==> src/rtl/pulse_period_meter.sv <==
// Measures the cycle count between successive rising edges of pulse_in.
// Optional running min/max tracking is enabled with PULSE_PERIOD_METER_MINMAX_EN.
module pulse_period_meter #(
  parameter int WIDTH = 26
) (
  input  logic             clock,
  input  logic             reset,
  input  logic             enable,
  input  logic             pulse_in,
  output logic [WIDTH-1:0] period_out,
  output logic             period_valid,
  output logic             overflow,
  output logic             busy
`ifdef PULSE_PERIOD_METER_MINMAX_EN
  ,
  input  logic             clear_minmax,
  output logic [WIDTH-1:0] min_period,
  output logic [WIDTH-1:0] max_period
`endif
);

  typedef enum logic [1:0] {IDLE, WAIT_FIRST, MEASURE} state_t;

  localparam logic [WIDTH-1:0] CNT_MAX = '1;
  localparam logic [WIDTH-1:0] CNT_ONE = {{(WIDTH-1){1'b0}}, 1'b1};

  state_t           state_q, state_d;
  logic [WIDTH-1:0] count_q, count_d;
  logic [WIDTH-1:0] period_q, period_d;
  logic             valid_q, valid_d;
  logic             ovf_q, ovf_d;
  logic             pulse_q, pulse_d;
  logic             pulse_edge;

  assign pulse_edge = pulse_in & ~pulse_q;

  always_comb begin
    state_d  = state_q;
    count_d  = count_q;
    period_d = period_q;
    valid_d  = 1'b0;
    ovf_d    = ovf_q;
    pulse_d  = pulse_in;
    if (!enable) begin
      // Disabling discards any capture that would have happened this cycle.
      state_d = IDLE;
      count_d = '0;
    end else begin
      case (state_q)
        IDLE: begin
          count_d = '0;
          state_d = WAIT_FIRST;
        end
        WAIT_FIRST: begin
          if (pulse_edge) begin
            count_d = CNT_ONE;
            state_d = MEASURE;
          end
        end
        MEASURE: begin
          // An edge at the terminal count still wins over overflow.
          if (pulse_edge) begin
            period_d = count_q;
            valid_d  = 1'b1;
            ovf_d    = 1'b0;
            count_d  = CNT_ONE;
          end else if (count_q == CNT_MAX) begin
            ovf_d   = 1'b1;
            count_d = '0;
            state_d = WAIT_FIRST;
          end else begin
            count_d = count_q + CNT_ONE;
          end
        end
        default: begin
          state_d = IDLE;
          count_d = '0;
        end
      endcase
    end
  end

  always_ff @(posedge clock) begin
    if (reset) begin
      state_q  <= IDLE;
      count_q  <= '0;
      period_q <= '0;
      valid_q  <= 1'b0;
      ovf_q    <= 1'b0;
      pulse_q  <= 1'b1;
    end else begin
      state_q  <= state_d;
      count_q  <= count_d;
      period_q <= period_d;
      valid_q  <= valid_d;
      ovf_q    <= ovf_d;
      pulse_q  <= pulse_d;
    end
  end

  assign period_out   = period_q;
  assign period_valid = valid_q;
  assign overflow     = ovf_q;
  assign busy         = (state_q != IDLE);

`ifdef PULSE_PERIOD_METER_MINMAX_EN
  logic [WIDTH-1:0] min_q, min_d, max_q, max_d;

  // valid_d marks a capture this cycle, so count_q is the new period.
  always_comb begin
    min_d = min_q;
    max_d = max_q;
    if (clear_minmax) begin
      min_d = '1;
      max_d = '0;
    end else if (valid_d) begin
      if (count_q < min_q) min_d = count_q;
      if (count_q > max_q) max_d = count_q;
    end
  end

  always_ff @(posedge clock) begin
    if (reset) begin
      min_q <= '1;
      max_q <= '0;
    end else begin
      min_q <= min_d;
      max_q <= max_d;
    end
  end

  assign min_period = min_q;
  assign max_period = max_q;
`endif

endmodule

==> config.mk <==
export PLATFORM = asap7
export DESIGN_NAME = pulse_period_meter
export DESIGN_NICKNAME = d
export VERILOG_FILES = /design/src/rtl/pulse_period_meter.sv
export SDC_FILE = /design/constraint.sdc
export NUM_CORES = 1
export LEC_CHECK = 0
export ABC_AREA = 1
export BUFFER_PORTS_ARGS = -buffer_cell BUFx2_ASAP7_75t_R
export CAP_MARGIN = 5
export CORE_UTILIZATION = 59
export CORNER = BC
export DETAILED_ROUTE_END_ITERATION = 12
export PLACE_DENSITY = 0.92
export SLEW_MARGIN = 25
export SYNTH_ARGS = -nofsm -noshare
export SYNTH_HDL_FRONTEND = slang
export SYNTH_SLANG_ARGS = --single-unit
==> constraint.sdc <==
# times in ps, capacitances in fF
create_clock -name clock -period 220 [get_ports clock]
set_input_delay 33 -clock clock [delete_from_list [all_inputs] [get_ports clock]]
set_output_delay 33 -clock clock [all_outputs]
set_load 1 [all_outputs]
# Yosys cells after proc, flatten, opt, wreduce, memory -nomap -nowiden
# Index checks and enable logic that the tools add are counted.
# totals
elab_cells	36
regBits	57
output_inout_bits	29
rom_bits	0
memories	0
latch_bits	0
ramBits	0
# classes
shift	0
bitwise	4
n_lt_le_gt_ge	0
n_reduce_logical	8
div	0
addsub	1
n_mux	11
n_eq_ne	6
mul	0
# op_table
cell	n
26-bit two-way mux	3
26-bit case mux with 2 select lines	1
26-bit by 1-bit adder with 26-bit output, second input constant	1
26-bit equality test, second input constant	1
3-bit AND reduction	3
2-bit two-way mux	3
2-bit != test, second input constant	3
2-bit case mux with 3 select lines	1
2-bit nonzero test	2
1-bit two-way mux	3
1-bit inverter	3
3-bit OR reduction	1
2-bit by 1-bit equality test with 1-bit output, second input constant	1
2-bit equality test, second input constant	1
2-bit logical NOT	1
2-bit OR reduction	1
1-bit bitwise AND	1

# Logic depth before layout (Yosys ltp)
# Gate-level depths: netlist of the first run.
# logic_depth
word_depth	4
ltp_mapped	10
ltp_nobuf	10

# Worst setup path after synthesis of the first run
# No wires, ideal clock.
# synth_path
path_type	reg-to-reg
from	reg count_q[4]
to	reg count_q[25]
path_stages_with_launch	10
required_ps	204.7
n_path_buf	1
setup_time_ps	15.3
synth_period_minus_slack_ps	200.5
arrival_time_ps	185.2
setup_slack_ps	19.5
path_cell_list	DFFHQNx1 -> NOR2x2 -> NAND2x2 -> NOR2x2 -> NAND2x2 -> INVx4 -> AOI21x1 -> OAI21x1 -> BUFx12f -> NOR2x2
# synth_via
elab_chain_len	4
word_cells_on_any_way	5
cone_classes	add/sub (1); eq/ne (1); mux (3)
# synth_rtl
item	line_no	source
from (decl)	28	logic [WIDTH-1:0] count_q, count_d;
from (signal assigned)	93	count_q <= count_d;
26-bit by 1-bit adder with 26-bit output / 26-bit equality test (equally long branches)	72, 67	
26-bit two-way mux *	67	end else if (count_q == CNT_MAX) begin
26-bit two-way mux *	62	if (pulse_edge) begin
26-bit case mux with 2 select lines *	49	case (state_q)
# Every way passes the cells marked *; elsewhere a longest branch is shown, timed or not.
# A chain may end at the register's enable or synchronous reset.

# Worst setup path after layout of the first run
# layout_path
from	reg state_q[1]
to	reg count_q[21]
# layout_via
elab_chain_len	2
word_cells_on_any_way	4
cone_classes	eq/ne (3); mux (1)
# layout_rtl
item	line_no	source
from (decl)	27	state_t state_q, state_d;
from (signal assigned)	92	state_q <= state_d;
2-bit equality test / 2-bit by 1-bit equality test with 1-bit output (equally long branches)	49	
26-bit case mux with 2 select lines / 2-bit != test (equally long branches)	n/a	
# Several ways; a longest one is shown, not always the timed one.

==> metrics.cfg, run 1 <==
[run_status]
status = complete, no violations

[finish]
area_growth_pct = 14.36
multi_input_area_um2 = 20.73
final_nets = 363
drive_above_1_share_pct = 32.69
diodes = 0
layout_common_cells = INVx1, DFFHQNx1, BUFx2, NOR2x1, AO22x1
final_common_cell = INVx1
stdcell_count = 424
ff_latch_area_um2 = 16.62
fillers = 339

[place]
placed_cells = 408
hpwl_um = 520.1
port_buffers = 32
gp_congestion = 0.5415

[global_route]
grt_pass1_vias = 2612
grt_overflow = 0
grt_pass1_wl_mm = 1.155
track_usage_pct = 8.223
grt_max_degree = 16

[worst_hold_path]
hold_path.class = in2reg

[floorplan]
start_util_pct = 61.06
dieArea_um2 = 107.1
core_um2 = 67.36
die_x_um = 10.35
fp.dieH_um = 10.35
rows = 30
io-pin-count = 33

[synthesis]
yosysSeqAreaShare_pct = 40.41
ys_types = 27
synth_xor_area_share_pct = 2.730
yosys_warnings = 1
synth_fa_ha_area_share_pct = 0
synth_comb_area_leader = simple AND/OR/NAND/NOR gates
yosys.area_share.simple_pct = 28.54
synth_compound_area_share_pct = 19.14
ys_ff_latch = 57
synth_area_um2 = 41.13
syn_inst = 312
synth_nets = 316
syn_avg_cell_area_um2 = 0.1318

[sta]
setup_tns_ps = 0
setup_viol_count_final = 0
finalCritPeriodShare_pct = 91.45
rsz0062_at_grt = no
fin_skew_ps = 3.621
slew_headroom_pct = 86.50
worst_pin_slew_ps = 43.21
fmax_ghz = 4.970
fin_crit_ps = 201.2
hold_violations = 0
drv_slew = 0

[worst_setup_path]
cp.arrival_ps = 237
rr_endpoint = count_q[21]
r2r_cells = 10
reg2reg_slack_ps = 19
path_max_fanout = 6
cp.required_ps = 256
crit_type = reg2reg
cp-start-kind = flop
r2r-start = state_q[1]
crit_path_end = count_q[21]
crit_path_start = state_q[1]
endpoint_kind = flop

[clock_network]
insertion_delay_ps = 45
clockBufferDepth = 2
cts_resized = 0
htreeDepth = 3
cts_setup_buffers = 0
hold_buffers = 0
clkSinkCount = 57
clk_pin_slew_ps = 21
cts_root_buffer = BUFx2
numCtsBuffers = 9
cts_tree = built

[detailed_routing]
firstDrtPassIters = 2
finalWirelength_um = 666
vias_per_cell = 6.179
drt_iter0_markers = 43
vias = 2620
wl_per_cell_um = 1.571
route.detailed.drc = 0
drt.antenna.violating_nets = 0

[flow_run]
maxCapViolCount = 0

[pwr]
peakVddDrop_mv = 3.489
p_per_area_nw_per_um2 = 14880
leakage_nw = 26.97
p_total_uw = 699.9

state kept, by name, summed over array words and instances (netlist names):
signal and cells:
count_q 26, overflow 1, period_out 26, period_valid 1, pulse_q 1, state_q 2
cell usage after synthesis, drive strengths merged:
cell type  instances  area, um^2
INV               71       3.222
DFFHQN            57       16.62
NOR2              44       4.841
NAND2             32       3.208
AO22              26       3.412
AOI21             11       1.283
AND3              10      0.8748
AND2               8      0.6998
OA21               8      0.8165
XOR2               7       1.123
AO21               6      0.5249
BUF                5      0.5540
NAND3              5      0.8019
NOR3               5      0.9331
OAI21              5      0.5832
AOI211             3      0.5249
OA211              3      0.3499
OR2                3      0.2624
AND5               1      0.1166
AO31               1      0.2333
OA22               1      0.1458
critical path, cell delays in order, from the launching register on:
cell and delay [ps]:
DFFHQNx1 49, INVx2 11, NOR2x1 15, NAND2x2 16, NAND2x2 21, NOR2x2 19
NAND2x2 17, NOR2x2 15, NAND2x1 11, NAND2x1 8, NOR2x1 8
cell families after synthesis:
kind of cell    after synthesis
simple gates                108
buf+inv                      76
compound gates               64
flops                        57
xor+xnor                      7
cell type report:
type,count,area share (%)
Clock buffer,15,3.100
Clock inverter,1,0.1550
Inverter,71,6.851
Multi-Input combinational cell,179,44.08
Sequential cell,57,35.34
Tap cell,60,3.720
Timing Repair Buffer,41,6.758
power by group:
group	leakage (nW)	total (mW)	switching [mW]	internal, mW
logic	16.5	0.0228	0.0153	0.00749
clock network	1.11	0.288	0.142	0.145
registers	9.38	0.389	0.00108	0.388
how the worst min path moves through the flow:
stage              startpoint              to  slack, ps  cells past startpoint
2_1_floorplan           reset         pulse_q         38                      1
3_3_place_gp   period_out[18]  period_out[18]         45                      2
3_5_place_dp   period_out[16]  period_out[16]         45                      2
4_1_cts              pulse_in         pulse_q          4                      2
5_1_grt              pulse_in         pulse_q          2                      2
6_report             pulse_in         pulse_q          4                      2
routing by layer:
layer	track usage, %	wire length, um
M4	3.570	58
M5	2.244	18
M3	16.29	324
M7	0	0
M6	0	0
M2	17.99	264
metrics by stage:
step / cell area [um^2] / setup slack, ps / hold WS, ps / util (%)
after floorplan: 41.13 / 19.46 / 37.55 / -
after global routing: 47.04 / 10.45 / 2.185 / 69.83
after CTS: 47.04 / 20.52 / 3.646 / 69.83
after detailed placement: 45.50 / 20.54 / 44.86 / 67.55
after global placement: 45.50 / 26.22 / 45.02 / 67.55
final: 47.04 / 18.81 / 4.465 / 69.83
No activity file was read; power rests on OpenSTA's default activity.
==> run 2, diff against run 1 <==
Settings changed: GPL_TIMING_DRIVEN from default to 0.
==> metrics.cfg, run 2 (synthesis gave the netlist of run 1 again) <==
[detailed_routing]
route.detailed.drc = 0  ; unchanged
wl_per_cell_um = 1.571  ; about the same
drt.antenna.violating_nets = 0  ; unchanged
vias = 2616  ; was 2620
drt_iter0_markers = 58  ; was 43
vias_per_cell = 6.229  ; was 6.179
finalWirelength_um = 660  ; was 666 um
firstDrtPassIters = 2  ; unchanged

[floorplan]
dieArea_um2 = 107.1  ; unchanged
die_x_um = 10.35  ; unchanged
start_util_pct = 61.06  ; unchanged
core_um2 = 67.36  ; unchanged
io-pin-count = 33  ; unchanged
rows = 30  ; unchanged
fp.dieH_um = 10.35  ; unchanged

[worst_setup_path]
endpoint_kind = flop  ; unchanged
r2r-start = count_q[10]  ; was state_q[1]
r2r_cells = 9  ; was 10
cp.required_ps = 255  ; was 256 ps
rr_endpoint = count_q[16]  ; was count_q[21]
reg2reg_slack_ps = 9  ; was 19 ps
cp-start-kind = flop  ; unchanged
cp.arrival_ps = 247  ; was 237 ps
path_max_fanout = 10  ; was 6
crit_type = reg2reg  ; unchanged

[pwr]
peakVddDrop_mv = 5.657  ; was 3.489 mV
leakage_nw = 27.63  ; was 26.97 nW
p_per_area_nw_per_um2 = 17220  ; was 14880 nW/um^2

[flow_run]
maxCapViolCount = 0  ; unchanged

[global_route]
grt_pass1_wl_mm = 1.083  ; was 1.155 mm
track_usage_pct = 7.865  ; was 8.223%
use_m2_pct = 16.87  ; was 17.99%
grt_pass1_vias = 2509  ; was 2612
busiest_layer = M2  ; unchanged
use_m4_pct = 3.087  ; was 3.570%
grt_overflow = 0  ; unchanged
grt_max_degree = 11  ; was 16
use_m3_pct = 15.72  ; was 16.29%

[run_status]
status = complete, no violations  ; unchanged

[sta]
setup_viol_count_final = 0  ; unchanged
worst_pin_slew_ps = 82.18  ; was 43.21 ps
fin_crit_ps = 211.4  ; was 201.2 ps
setup_tns_ps = 0  ; unchanged
hold_violations = 0  ; unchanged
finalCritPeriodShare_pct = 96.08  ; was 91.45%
fmax_ghz = 4.731  ; was 4.970 GHz
drv_slew = 0  ; unchanged
fin_skew_ps = 3.887  ; was 3.621 ps
slew_headroom_pct = 74.32  ; was 86.50%
rsz0062_at_grt = no  ; unchanged

[finish]
ff_latch_area_um2 = 16.65  ; was 16.62 um^2
fillers = 328  ; was 339
final_nets = 359  ; was 363
drive_above_1_share_pct = 32.50  ; was 32.69%
diodes = 0  ; unchanged
final_common_cell = INVx1  ; unchanged
design_area_um2 = 47.50  ; was 47.04 um^2
area_growth_pct = 15.49  ; was 14.36%
multi_input_area_um2 = 20.73  ; unchanged
layout_common_cells = INVx1, DFFHQNx1, BUFx2, NOR2x1, AO22x1  ; unchanged

[clock_network]
clkSinkCount = 57  ; unchanged
numCtsBuffers = 9  ; unchanged
cts_root_buffer = BUFx2  ; unchanged
cts_setup_buffers = 0  ; unchanged
insertion_delay_ps = 45  ; about the same
hold_buffers = 0  ; unchanged
cts_tree = built  ; unchanged
cts_resized = 0  ; unchanged
clk_pin_slew_ps = 24  ; was 21 ps
htreeDepth = 3  ; unchanged
clockBufferDepth = 2  ; unchanged

[place]
dpl_cell_area_um2 = 45.21  ; was 45.50 um^2
port_buffers = 32  ; unchanged
gp_congestion = 0.5487  ; was 0.5415
hpwl_um = 510.9  ; was 520.1 um

[worst_hold_path]
hold_path.class = in2reg  ; unchanged
hold_depth = 2  ; unchanged
worstHoldStart = pulse_in  ; unchanged
whs_endpoint = pulse_q  ; unchanged

[run 2: worst max path at each step]
stage                            from          end  slack [ps]  cells past startpoint
after floorplan            count_q[4]  count_q[25]          19                      9
final                     count_q[10]  count_q[16]           9                      9
after detailed placement   count_q[4]  count_q[13]           7                      9
after global placement     count_q[4]  count_q[11]          10                      9
after global routing      count_q[10]  count_q[16]           2                      9
after CTS                  count_q[4]  count_q[16]           7                      9
[run 2: metal layers]
layer	share of wire (%)	wire length [um]	vias to the layer above
M1	-	-	1069
M2	42	277	1416
M3	48	318	105
M4	6.8	45	26
M5	2.9	19	0
M6	0	0	0
M7	0	0	-
[run 2: critical path, stage by stage (launching register included)]
cell and delay (ps):
DFFHQNx1 50, NOR2x1 17, NAND2x1 19, NOR2x2 14
NAND2x2 18, INVx4 8, AOI21x1 25, OAI21x1 16
BUFx12f 20, NOR3x2 9
[run 2: layout make-up]
type	count	area share, %
Multi-Input combinational cell	179	43.65
Inverter	71	6.783
Timing Repair Buffer	32	4.911
Clock inverter	1	0.1535
Buffer	5	1.166
Tap cell	60	3.683
Sequential cell	57	35.05
Clock buffer	15	4.604
[run 2: metrics by stage]
step	instances	hold WS (ps)	power [mW]	util, %	setup slack, ps
2_1_floorplan	312	37.55	0.4224	-	19.46
3_3_place_gp	404	45.06	0.4269	67.12	9.518
3_5_place_dp	404	44.86	0.4271	67.12	7.029
4_1_cts	420	3.587	0.8183	70.48	6.760
5_1_grt	420	0.4572	0.8315	70.52	2.005
6_report	420	3.199	0.8179	70.52	8.634
[run 2: power by group]
part	leakage [nW]	internal, mW	switching, mW	total, mW
logic	16.2	0.00659	0.0152	0.0218
registers	9.47	0.388	0.00109	0.389
clock network	1.94	0.254	0.153	0.407
total	27.6	0.649	0.169	0.818
